===== config.mk =====
export PLATFORM = asap7
export DESIGN_NAME = rps_match_controller
export DESIGN_NICKNAME = d
export VERILOG_FILES = /design/src/rtl/rps_match_controller.sv
export SDC_FILE = /design/constraint.sdc
export NUM_CORES = 1
export LEC_CHECK = 0
export BUFFER_PORTS_ARGS = -buffer_cell BUFx3_ASAP7_75t_R
export CAP_MARGIN = 20
export CORE_MARGIN = 3
export CORE_UTILIZATION = 58
export CORNER = WC
export DETAILED_ROUTE_END_ITERATION = 10
export PLACE_DENSITY_LB_ADDON = 0.25
export SYNTH_ARGS = -nofsm -noshare
export SYNTH_HDL_FRONTEND = slang
export SYNTH_SLANG_ARGS = --single-unit

===== constraint.sdc =====
# times in ps, capacitances in fF
create_clock -name clk -period 530 [get_ports clk]
set_input_delay 26.5 -clock clk [delete_from_list [all_inputs] [get_ports clk]]
set_output_delay 26.5 -clock clk [all_outputs]
set_load 2 [all_outputs]

===== src/rtl/rps_match_controller.sv =====
// Match sequencer for a best-of-N stone-paper-scissors game.
// Collects one locked move per player per round, hands the pair to an
// external round judge, keeps score and declares the match winner.
// A round in which only one player locks before the collect timer expires
// is forfeited to that player without consulting the judge.
module rps_match_controller #(
  parameter int ROUNDS_TO_WIN  = 2,
  parameter int TIMEOUT_CYCLES = 255,
  parameter int SHOW_CYCLES    = 4
) (
  input  logic       clk,
  input  logic       rst,
  input  logic       start_match,
  input  logic [1:0] p1_move,
  input  logic       p1_lock,
  input  logic [1:0] p2_move,
  input  logic       p2_lock,
  output logic       judge_req,
  output logic [1:0] judge_p1,
  output logic [1:0] judge_p2,
  input  logic       judge_done,
  input  logic [1:0] judge_winner,
  output logic [1:0] round_winner,
  output logic       round_valid,
  output logic       round_void,
  output logic [2:0] p1_score,
  output logic [2:0] p2_score,
  output logic [3:0] round_cnt,
  output logic       match_done,
  output logic [1:0] match_winner,
  output logic [2:0] state
);

  // state   | meaning
  // IDLE    | after reset, waiting for start_match
  // COLLECT | gathering locks from both players, timeout timer running
  // JUDGE   | judge_req high, waiting for judge_done
  // SHOW    | round result displayed for SHOW_CYCLES cycles
  // DONE    | match over, winner displayed until start_match
  typedef enum logic [2:0] {
    ST_IDLE    = 3'd0,
    ST_COLLECT = 3'd1,
    ST_JUDGE   = 3'd2,
    ST_SHOW    = 3'd3,
    ST_DONE    = 3'd4
  } state_t;

  localparam int TW = $clog2(TIMEOUT_CYCLES + 1);
  localparam int SW = $clog2(SHOW_CYCLES + 1);
  localparam logic [TW-1:0] TIMER_LAST = TW'(TIMEOUT_CYCLES - 1);
  localparam logic [SW-1:0] SHOW_LAST  = SW'(SHOW_CYCLES - 1);
  localparam logic [2:0]    WIN_SCORE  = 3'(ROUNDS_TO_WIN);

  state_t        state_q, state_d;
  logic [TW-1:0] timer_q, timer_d;
  logic [SW-1:0] show_q, show_d;
  logic          p1_lk_q, p1_lk_d;
  logic          p2_lk_q, p2_lk_d;
  logic          judge_req_q, judge_req_d;
  logic [1:0]    judge_p1_q, judge_p1_d;
  logic [1:0]    judge_p2_q, judge_p2_d;
  logic [1:0]    round_winner_q, round_winner_d;
  logic          round_valid_q, round_valid_d;
  logic          round_void_q, round_void_d;
  logic [2:0]    p1_score_q, p1_score_d;
  logic [2:0]    p2_score_q, p2_score_d;
  logic [3:0]    round_cnt_q, round_cnt_d;
  logic          match_done_q, match_done_d;
  logic [1:0]    match_winner_q, match_winner_d;

  logic          score_en;
  logic [1:0]    score_win;

  // Next-state and registered-output computation for the whole sequencer.
  always_comb begin
    state_d        = state_q;
    timer_d        = timer_q;
    show_d         = show_q;
    p1_lk_d        = p1_lk_q;
    p2_lk_d        = p2_lk_q;
    judge_req_d    = judge_req_q;
    judge_p1_d     = judge_p1_q;
    judge_p2_d     = judge_p2_q;
    round_winner_d = round_winner_q;
    round_valid_d  = 1'b0;
    round_void_d   = 1'b0;
    p1_score_d     = p1_score_q;
    p2_score_d     = p2_score_q;
    round_cnt_d    = round_cnt_q;
    match_done_d   = match_done_q;
    match_winner_d = match_winner_q;
    score_en       = 1'b0;
    score_win      = 2'b00;

    case (state_q)
      ST_IDLE, ST_DONE: begin
        if (start_match) begin
          state_d        = ST_COLLECT;
          p1_score_d     = 3'd0;
          p2_score_d     = 3'd0;
          round_cnt_d    = 4'd0;
          round_winner_d = 2'b00;
          p1_lk_d        = 1'b0;
          p2_lk_d        = 1'b0;
          timer_d        = '0;
          match_done_d   = 1'b0;
          match_winner_d = 2'b00;
        end
      end

      ST_COLLECT: begin
        if (p1_lock && !p1_lk_q) begin
          p1_lk_d    = 1'b1;
          judge_p1_d = p1_move;
        end
        if (p2_lock && !p2_lk_q) begin
          p2_lk_d    = 1'b1;
          judge_p2_d = p2_move;
        end
        // Completing both locks takes priority over an expiring timer.
        if (p1_lk_d && p2_lk_d) begin
          state_d     = ST_JUDGE;
          judge_req_d = 1'b1;
          timer_d     = '0;
        end else if (timer_q == TIMER_LAST) begin
          timer_d = '0;
          if (p1_lk_d ^ p2_lk_d) begin
            state_d   = ST_SHOW;
            score_en  = 1'b1;
            score_win = p1_lk_d ? 2'b01 : 2'b10;
          end
        end else begin
          timer_d = timer_q + 1'b1;
        end
      end

      ST_JUDGE: begin
        if (judge_done) begin
          judge_req_d = 1'b0;
          if (judge_winner == 2'b11) begin
            state_d      = ST_COLLECT;
            round_void_d = 1'b1;
            p1_lk_d      = 1'b0;
            p2_lk_d      = 1'b0;
            timer_d      = '0;
          end else begin
            state_d   = ST_SHOW;
            score_en  = 1'b1;
            score_win = judge_winner;
          end
        end
      end

      ST_SHOW: begin
        if (show_q == SHOW_LAST) begin
          if (p1_score_q == WIN_SCORE || p2_score_q == WIN_SCORE) begin
            state_d        = ST_DONE;
            match_done_d   = 1'b1;
            match_winner_d = (p1_score_q == WIN_SCORE) ? 2'b01 : 2'b10;
          end else begin
            state_d = ST_COLLECT;
            p1_lk_d = 1'b0;
            p2_lk_d = 1'b0;
            timer_d = '0;
          end
        end else begin
          show_d = show_q + 1'b1;
        end
      end

      default: state_d = ST_IDLE;
    endcase

    // A scored round (judged or forfeited) enters SHOW with the tally updated.
    if (score_en) begin
      round_valid_d  = 1'b1;
      round_winner_d = score_win;
      show_d         = '0;
      if (round_cnt_q != 4'd15) round_cnt_d = round_cnt_q + 4'd1;
      if (score_win == 2'b01) p1_score_d = p1_score_q + 3'd1;
      if (score_win == 2'b10) p2_score_d = p2_score_q + 3'd1;
    end
  end

  // State and output registers; reset aborts any round in flight.
  always_ff @(posedge clk or posedge rst) begin
    if (rst) begin
      state_q        <= ST_IDLE;
      timer_q        <= '0;
      show_q         <= '0;
      p1_lk_q        <= 1'b0;
      p2_lk_q        <= 1'b0;
      judge_req_q    <= 1'b0;
      judge_p1_q     <= 2'b00;
      judge_p2_q     <= 2'b00;
      round_winner_q <= 2'b00;
      round_valid_q  <= 1'b0;
      round_void_q   <= 1'b0;
      p1_score_q     <= 3'd0;
      p2_score_q     <= 3'd0;
      round_cnt_q    <= 4'd0;
      match_done_q   <= 1'b0;
      match_winner_q <= 2'b00;
    end else begin
      state_q        <= state_d;
      timer_q        <= timer_d;
      show_q         <= show_d;
      p1_lk_q        <= p1_lk_d;
      p2_lk_q        <= p2_lk_d;
      judge_req_q    <= judge_req_d;
      judge_p1_q     <= judge_p1_d;
      judge_p2_q     <= judge_p2_d;
      round_winner_q <= round_winner_d;
      round_valid_q  <= round_valid_d;
      round_void_q   <= round_void_d;
      p1_score_q     <= p1_score_d;
      p2_score_q     <= p2_score_d;
      round_cnt_q    <= round_cnt_d;
      match_done_q   <= match_done_d;
      match_winner_q <= match_winner_d;
    end
  end

  assign state        = state_q;
  assign judge_req    = judge_req_q;
  assign judge_p1     = judge_p1_q;
  assign judge_p2     = judge_p2_q;
  assign round_winner = round_winner_q;
  assign round_valid  = round_valid_q;
  assign round_void   = round_void_q;
  assign p1_score     = p1_score_q;
  assign p2_score     = p2_score_q;
  assign round_cnt    = round_cnt_q;
  assign match_done   = match_done_q;
  assign match_winner = match_winner_q;

endmodule


==> results of run 1 <==
[stage by stage]
step                std cells  setup WS (ps)  hold WS [ps]  utilization [%]
floorplan                 280           26.5          44.0                -
global placement          371           54.8          78.4             72.8
detailed placement        371           45.9          79.5             72.8
CTS                       384           41.0          1.18             74.9
global route              388           19.7          4.00             75.5
finish                    388           37.6          1.02             75.5
[placed cells by master, fill, tap and decap left out, drive strengths merged, types with 8 or more instances in the layout]
master	instances
AND3	18
OR4	8
NOR2	11
OR2	9
TIEHI	38
INV	49
BUF	64
AO21	10
DFFASRHQN	38
OA21	10
NAND2	8
OR3	16
[per-layer routing]
metal  up-vias  track usage, %  part of all wire (%)
M7           -               0                     0
M6           0               0                     0
M5           0            1.06                   3.4
M4          27            3.18                    14
M3         143            9.40                    49
M2        1380            9.02                    33
M1         980               -                     -
[area by class of cell]
cell class,count,area [µm²]
Clock buffer,8,0.816
Fill cell,288,13.5
Inverter,49,2.20
Multi-Input combinational cell,145,16.3
Sequential cell,38,14.4
Tap cell,54,1.57
Tie cell,38,1.66
Timing Repair Buffer,56,4.61
[flip-flops by register name (all words and copies together) (netlist names)]
register,count
round_valid,1
judge_p1,2
round_winner,2
judge_req,1
p2_score,3
round_void,1
timer_q,8
round_cnt,4
match_done,1
match_winner,2
show_q,3
state,3
p2_lk_q,1
p1_lk_q,1
judge_p2,2
p1_score,3
[logic make-up after synthesis]
kind of cell	share of synthesized area (%)
and+or+nand+nor	22.4
buffers and inverters	8.97
other	0.129
xor gates and xnor gates	0.949
DFF	42.6
adders and majority gates	0.388
AOI/OAI and AO/OA	24.6
[power by group]
group          leakage, nW  internal (mW)  switching [mW]
Sequential            78.8         0.0843          0.0161
Clock                 13.2         0.0201          0.0204
Combinational          339         0.0856           0.103
Total                  431          0.190           0.140
[synthesized netlist by cell type (5+ instances only)]
cell type,n,area share [%]
OA21x2,10,3.0
BUFx2,6,1.3
OAI21x1,5,1.7
INVx1,46,6.0
OR2x2,9,2.3
AND2x2,5,1.3
DFFASRHQNx1,38,43
AO21x1,10,2.6
NOR2x1,10,2.6
AND3x1,18,4.7
NAND2x1,8,2.1
OR3x1,16,4.1
[worst max path at each step]
stage	startpoint	to	slack, ps	cells past startpoint
after floorplan	timer_q[1]$_DFFE_PP0P_	show_q[2]$_DFFE_PP0P_	26	6
after global placement	timer_q[4]$_DFFE_PP0P_	round_cnt[1]$_DFF_PP0_	55	6
after detailed placement	timer_q[5]$_DFFE_PP0P_	round_cnt[1]$_DFF_PP0_	46	6
after CTS	timer_q[5]$_DFFE_PP0P_	round_cnt[1]$_DFF_PP0_	41	6
after global routing	timer_q[5]$_DFFE_PP0P_	round_cnt[1]$_DFF_PP0_	20	6
final	timer_q[5]$_DFFE_PP0P_	round_cnt[1]$_DFF_PP0_	38	6
[repair_timing]
item                      4_1_cts  5_1_grt
hold buffers                    5        4
hold endpoints to repair        5        4
gates resized for setup         0        0
==> run_results.csv, run 1 <==
group,metric,value,unit
run_status,status,"finished, final reports clean",
setup_path,critPathMaxFanout,6,
timing,relSlewSlack,23.1,%
die,fp-row-count,27,
timing,setup_viol,0,
cells_and_area,num_antenna_cells,0,
yosys,synth_ff_type,"DFFASRHQNx1",
setup_path,rr_endpoint,"round_cnt[1]$_DFF_PP0_",
timing,min_period_over_period,92.9,%
yosys,ys_async_sr_fraction,100,%
place,io_buffer_count,36,
yosys,synthCells,243,
timing,fin_worst_skew,9.32,ps
setup_path,max_stage_delay,109,ps
cells_and_area,fin_area,41.6,µm²
clock_tree,cts-root-buf,"BUFx2",
yosys,ys_ff_latch,38,
setup_path,critPathKind,"flip-flop to flip-flop",
place,place_congestion,0.563,
hold_path,worstHoldPathType,"input pin to asynchronous set/reset pin",
drt,vias,2530,
global_route,overflow,0,
global_route,grt_pass1_vias,2286,
setup_path,rr_startpoint,"timer_q[5]$_DFFE_PP0P_",
setup_path,critPathRequiredTime,581,ps
yosys,syn_area,33.8,µm²
place,placed_area,40.1,µm²
die,dieArea,186,µm²
drt,routed_wl,713,µm
timing,worst_slew_pin_slew,246,ps
drt,ant_nets,0,
setup_path,cp_num_buf_inv,1,
setup_path,crit_chain,"OR5x1, OR4x1, AOI211x1, BUFx2, OA211x2, AO221x2",
drt,drc,0,
drt,avgViaCountPerCell,6.52,
drt,m3WireLength,351,µm
pwr,p_per_area,7930,nW/µm²
timing,hold_viol_final,0,
clock_tree,path_clk_slew,50,ps
drt,drt_iter0_drc,58,
timing,fmax,2030,MHz
place,dp_hpwl,571,µm
global_route,grt_start_max_net_pins,39,
yosys,yosysSeqAreaShare,42.6,%
clock_tree,clockBufferDepth,2,
global_route,grt_pass1_wl,1120,µm
global_route,grt.total_usage,4.66,%
cells_and_area,drive_above_1_share,35.6,%
clock_tree,post-cts-setup-buffers,0,
setup_path,start_kind,"flip-flop",
setup_path,r2r_slack,38,ps
clock_tree,cts_inserted_buffers,5,
yosys,synth_warnings,1,
yosys,synthDistinctLibCells,40,
drt,drt-m2-wl,235,µm
clock_tree,clock_latency,78,ps
die,die_h,13.6,µm
setup_path,cp_slowest_cell,"DFFASRHQNx1",
setup_path,end_kind,"flip-flop",
die,coreArea,55.1,µm²
pwr,finalPower,330,µW
die,initial_utilization,61.3,%
die,die_w,13.6,µm
setup_path,arrival,543,ps
job,maxCapViolations,0,
pwr,leakagePower,431,nW
setup_path,cpLargestDelayFamily,"simple AND/OR/NAND/NOR gates",
cells_and_area,fin_nets,345,
pwr,peakVddDrop,2.45,mV
die,io-pin-count,37,
timing,rsz0062_at_grt,"no",
timing,post-route-min-period,492,ps
cells_and_area,syn_to_final_growth,23.0,%
timing,slew_violations,0,
drt,wl_m4,102,µm
drt,drt_pass1_iterations,3,
clock_tree,h-tree-depth,2,
setup_path,rr_worst_depth,6,
clock_tree,cts.sinks,38,
yosys,avgSynthCellArea,0.139,µm²
timing,setup-tns-final,0,ps
clock_tree,cts_tree,"built",
drt,wl_per_cell,1.84,µm
Power figures use the tool's default switching activity.
==> run 2: changes to the inputs <==
--- a/config.mk
+++ b/config.mk
@@ -7,8 +7,9 @@
 export LEC_CHECK = 0
 export BUFFER_PORTS_ARGS = -buffer_cell BUFx3_ASAP7_75t_R
 export CAP_MARGIN = 20
-export CORE_MARGIN = 3
-export CORE_UTILIZATION = 58
+export CELL_PAD_IN_SITES_DETAIL_PLACEMENT = 0
+export CELL_PAD_IN_SITES_GLOBAL_PLACEMENT = 1
+export CORE_UTILIZATION = 46
 export CORNER = WC
 export DETAILED_ROUTE_END_ITERATION = 10
 export PLACE_DENSITY_LB_ADDON = 0.25
==> run_results.csv, run 2 (synthesis results as in run 1) <==
group,metric,value,unit
drt,wl_per_cell,1.69,µm
place,place_congestion,0.590,
pwr,p_int,191,µW
clock_tree,h-tree-depth,2,
global_route,grt_pass1_vias,2398,
place,placed_area,40.4,µm²
pwr,p_per_area,7940,nW/µm²
die,die_w,10.6,µm
cells_and_area,largest_register_ffs,8,
pwr,power.switching,141,µW
timing,hold_viol_final,0,
drt,avgViaCountPerCell,6.42,
run_status,status,"finished, final reports clean",
setup_path,cp_num_buf_inv,1,
timing,fin_worst_skew,10.1,ps
die,coreArea,71.4,µm²
global_route,overflow,0,
timing,setup_viol,0,
setup_path,end_kind,"flip-flop",
cells_and_area,multi_input_area,16.3,µm²
drt,drt_pass1_iterations,4,
clock_tree,cts.sinks,38,
global_route,grt.total_usage,7.57,%
clock_tree,cts_tree,"built",
cells_and_area,seq_area,14.4,µm²
timing,post-route-min-period,494,ps
pwr,peakVddDrop,1.88,mV
pwr,leakagePower,432,nW
drt,drc,0,
timing,rsz0062_at_grt,"no",
clock_tree,cts_resized,0,
global_route,grt_pass1_wl,1090,µm
timing,min_period_over_period,93.1,%
cells_and_area,syn_to_final_growth,23.8,%
clock_tree,clockBufferDepth,2,
setup_path,start_kind,"flip-flop",
pwr,finalPower,332,µW
setup_path,cp_slowest_cell,"DFFASRHQNx1",
clock_tree,clock_latency,81,ps
drt,ant_nets,0,
drt,routed_wl,671,µm
timing,slew_violations,0,
cells_and_area,num-fill-cells,406,
pwr,pwr-share-seq,30.6,%
global_route,grt_start_max_net_pins,39,
setup_path,critPathKind,"flip-flop to flip-flop",
setup_path,crit_chain,"OR5x1, OR4x1, AOI211x1, BUFx2, OA211x2, AO221x2",
die,io-pin-count,37,
cells_and_area,final_common_cell,"INVx1",
timing,fmax,2030,MHz
setup_path,rr_worst_depth,6,
die,dieArea,112,µm²
cells_and_area,layout_common_cells,"45 x INVx1, 38 x DFFASRHQNx1, 38 x TIEHIx1, 36 x BUFx3, 26 x BUFx2",
timing,worst_slew_pin_slew,256,ps
die,fp-row-count,31,
pwr,swShare,42.4,%
die,die_h,10.6,µm
timing,setup-tns-final,0,ps
setup_path,critPathMaxFanout,6,
setup_path,critPathRequiredTime,582,ps
timing,relSlewSlack,20.0,%
hold_path,worstHoldPathType,"input pin to asynchronous set/reset pin",
cells_and_area,fin_area,41.9,µm²
drt,vias,2541,
cells_and_area,top_register,"timer_q",
setup_path,cpLargestDelayFamily,"simple AND/OR/NAND/NOR gates",
pwr,power_frac_clock,12.5,%
cells_and_area,num_antenna_cells,0,
clock_tree,cts-root-buf,"BUFx2",
job,maxCapViolations,0,
cells_and_area,fin_nets,346,
drt,drt_iter0_drc,43,
pwr,p_comb_share,56.9,%
cells_and_area,drive_above_1_share,35.6,%
place,io_buffer_count,36,
clock_tree,cts_inserted_buffers,5,
clock_tree,path_clk_slew,51,ps
place,dp_hpwl,509,µm
die,initial_utilization,47.3,%
setup_path,max_stage_delay,111,ps
setup_path,cp_num_cells,6,
setup_path,arrival,546,ps
==> run 2: cell types whose count changed in the layout (fill, tap and decap cells not counted) <==
cell / change
BUFx10: +1
BUFx8: -1
==> run 2: cell type report <==
class | count | share of cell area, %
well taps | 62 | 4.32
clock buffers | 7 | 1.85
multi-input cells | 145 | 39.0
tie cells | 38 | 3.97
repair buffers | 57 | 11.2
flip-flops and latches | 38 | 34.4
inverters | 49 | 5.26
==> run 2: worst paths after layout <==
| kind | start | endpoint | slack, ps |
|---|---|---|---|
| max | timer_q[5]$_DFFE_PP0P_ | round_cnt[1]$_DFF_PP0_ | 36 |
| min | rst | timer_q[1]$_DFFE_PP0P_ | 0.2 |
| max reg2reg | timer_q[5]$_DFFE_PP0P_ | round_cnt[1]$_DFF_PP0_ | 36 |
| min reg2reg | p1_score[2]$_DFF_PP0_ | p1_score[2]$_DFF_PP0_ | 91 |
| max in group asynchronous | rst | judge_p2[1]$_DFFE_PP0P_ | 470 |
| min in group clk | start_match | p2_score[1]$_DFF_PP0_ | 9 |
==> run 2: repair_timing <==
action | in CTS | in global routing
hold buffers | 9 | 0
setup buffers | 0 | 0
hold endpoints to repair | 9 | 0
==> run 2: power by group through the flow <==
stage,Combinational (mW),Clock (mW),Sequential (mW)
after floorplan,0.144,0,0.101
final,0.189,0.0416,0.102
after global routing,0.198,0.0440,0.104
after detailed placement,0.188,0,0.103
after global placement,0.187,0,0.103
after CTS,0.189,0.0417,0.102
==> run 2: through the flow <==
| step | worst slack [ps] | std cells | hold slack, ps | utilization (%) |
|---|---|---|---|---|
| final | 36.4 | 396 | 0.248 | 58.6 |
| after global routing | 27.0 | 396 | 4.66 | 58.6 |
| after CTS | 37.7 | 396 | 3.48 | 58.6 |
| after detailed placement | 44.0 | 380 | 79.4 | 56.6 |
| after global placement | 54.3 | 380 | 78.6 | 56.6 |
| after floorplan | 26.5 | 280 | 44.0 | - |
==> run 2: per-layer routing <==
| metal | vias up | track usage [%] | routed length [µm] |
|---|---|---|---|
| M6 | 0 | 0 | 0 |
| M4 | 25 | 2.77 | 61 |
| M3 | 140 | 15.1 | 331 |
| M2 | 1395 | 16.7 | 253 |
| M5 | 0 | 2.39 | 25 |
| M7 | - | 0 | 0 |
| M1 | 981 | - | - |
==> run 3: changes to the inputs <==
==> config.mk (replaced) <==
export PLATFORM = asap7
export DESIGN_NAME = rps_match_controller
export DESIGN_NICKNAME = d
export VERILOG_FILES = /design/src/rtl/rps_match_controller.sv
export SDC_FILE = /design/constraint.sdc
export NUM_CORES = 1
export LEC_CHECK = 0
export CAP_MARGIN = 20
export CELL_PAD_IN_SITES_DETAIL_PLACEMENT = 0
export CELL_PAD_IN_SITES_GLOBAL_PLACEMENT = 1
export CORE_UTILIZATION = 50
export CORNER = WC
export DETAILED_ROUTE_END_ITERATION = 10
export DONT_BUFFER_PORTS = 1
export PLACE_DENSITY = 0.81
export SYNTH_ARGS = -nofsm -noshare
export SYNTH_HDL_FRONTEND = slang
export SYNTH_SLANG_ARGS = --single-unit
==> run_results.csv, run 3 (synthesis results as in run 1) <==
group,metric,value,unit
hold_path,min_path_cells,4,
die,io-pin-count,37,
run_status,status,"finished, final reports clean",
hold_path,worstHoldStart,"p2_lock",
clock_tree,cts-root-buf,"BUFx2",
timing,slew_violations,0,
timing,hold_viol_final,0,
die,die_w,10.2,µm
timing,fmax,2020,MHz
clock_tree,clockBufferDepth,2,
clock_tree,cts_inserted_buffers,5,
timing,setup_viol,0,
die,dieArea,105,µm²
cells_and_area,top_register,"timer_q",
timing,min_period_over_period,93.5,%
place,place_congestion,0.547,
clock_tree,post-cts-setup-buffers,0,
place,dp_hpwl,479,µm
cells_and_area,syn_to_final_growth,18.2,%
timing,worst_slew_pin_slew,144,ps
hold_path,whs_endpoint,"p2_lk_q$_DFFE_PP0P_",
die,fp-row-count,30,
global_route,grt_pass1_wl,1040,µm
drt,vias,2451,
global_route,grt_start_max_net_pins,22,
setup_path,rr_startpoint,"timer_q[5]$_DFFE_PP0P_",
setup_path,arrival,549,ps
clock_tree,path_clk_slew,55,ps
setup_path,end_kind,"flip-flop",
drt,avgViaCountPerCell,6.48,
setup_path,rr_worst_depth,6,
clock_tree,holdBufCountCts,23,
die,coreArea,66.0,µm²
drt,drt_pass1_iterations,4,
pwr,leakagePower,372,nW
global_route,grt_pass1_vias,2257,
pwr,p_per_area,7780,nW/µm²
clock_tree,cts_tree,"built",
job,maxCapViolations,0,
timing,fin_worst_skew,10.3,ps
drt,wl_per_cell,1.70,µm
setup_path,critPathRequiredTime,583,ps
place,io_buffer_count,0,
timing,post-route-min-period,496,ps
clock_tree,clock_latency,80,ps
setup_path,critPathMaxFanout,6,
timing,setup-tns-final,0,ps
setup_path,rr_endpoint,"round_cnt[1]$_DFF_PP0_",
cells_and_area,layout_common_cells,"45 x INVx1, 45 x BUFx2, 38 x DFFASRHQNx1, 38 x TIEHIx1, 18 x AND3x1",
cells_and_area,num_antenna_cells,0,
die,die_h,10.2,µm
cells_and_area,largest_register_ffs,8,
drt,drc,0,
global_route,overflow,0,
die,initial_utilization,51.2,%
cells_and_area,drive_above_1_share,32.4,%
hold_path,worstHoldPathType,"input pin to flip-flop",
pwr,peakVddDrop,2.04,mV
drt,drt_iter0_drc,88,
clock_tree,h-tree-depth,2,
timing,relSlewSlack,55.1,%
setup_path,start_kind,"flip-flop",
setup_path,critPathKind,"flip-flop to flip-flop",
drt,ant_nets,0,
clock_tree,cts_resized,0,
cells_and_area,fin_nets,329,
drt,routed_wl,642,µm
setup_path,r2r_slack,34,ps
timing,timing.hold.ws,8.05,ps
timing,rsz0062_at_grt,"no",
clock_tree,cts.sinks,38,
global_route,grt.total_usage,7.96,%
run 3: cell types whose count changed in the layout (fill, tap and decap cells not counted):
cell    change
INVx3       +2
BUFx8       +1
BUFx3      -36
BUFx2      +19
BUFx10      -2
run 3: where the power goes:
part	internal (mW)	switching [mW]
logic	0.0750	0.0987
clock network	0.0138	0.0221
registers	0.0843	0.0165
total	0.173	0.137
run 3: worst max-delay path by stage:
stage                      startpoint                      to  slack (ps)  cells past startpoint
2_1_floorplan  timer_q[1]$_DFFE_PP0P_   show_q[2]$_DFFE_PP0P_          26                      6
3_3_place_gp   timer_q[5]$_DFFE_PP0P_  round_cnt[1]$_DFF_PP0_          49                      6
3_5_place_dp   timer_q[5]$_DFFE_PP0P_  round_cnt[1]$_DFF_PP0_          42                      6
4_1_cts        timer_q[5]$_DFFE_PP0P_  round_cnt[1]$_DFF_PP0_          33                      6
5_1_grt        timer_q[5]$_DFFE_PP0P_  round_cnt[1]$_DFF_PP0_          22                      6
6_report       timer_q[5]$_DFFE_PP0P_  round_cnt[1]$_DFF_PP0_          34                      6
run 3: per-layer routing:
metal / wire, µm / global-route usage (%) / vias up
M1: - / - / 948
M2: 229 / 17.2 / 1332
M3: 319 / 16.3 / 144
M4: 72 / 3.49 / 27
M5: 21 / 1.88 / 0
M6: 0 / 0 / 0
M7: 0 / 0 / -
run 3: area by class of cell:
| type | instances | area, µm² |
|---|---|---|
| Clock buffer | 6 | 0.539 |
| Clock inverter | 2 | 0.146 |
| Fill cell | 367 | 26.1 |
| Inverter | 49 | 2.20 |
| Multi-Input combinational cell | 145 | 16.3 |
| Sequential cell | 38 | 14.4 |
| Tap cell | 60 | 1.75 |
| Tie cell | 38 | 1.66 |
| Timing Repair Buffer | 40 | 2.92 |
run 3: per-stage QoR:
stage / total power, mW / instance area (µm²) / std cells / utilization [%] / worst slack [ps]
2_1_floorplan: 0.246 / 35.4 / 280 / - / 26.5
3_3_place_gp: 0.268 / 37.5 / 346 / 56.8 / 48.6
3_5_place_dp: 0.269 / 37.5 / 346 / 56.8 / 42.0
4_1_cts: 0.311 / 39.9 / 377 / 60.4 / 33.4
5_1_grt: 0.323 / 39.9 / 378 / 60.5 / 21.8
6_report: 0.311 / 39.9 / 378 / 60.5 / 34.3
run 3: worst max-delay path, stage by stage (launching register included):
cell	delay, ps
DFFASRHQNx1	109
OR5x1	94
OR4x1	85
AOI211x1	52
BUFx2	56
OA211x2	43
AO221x2	31
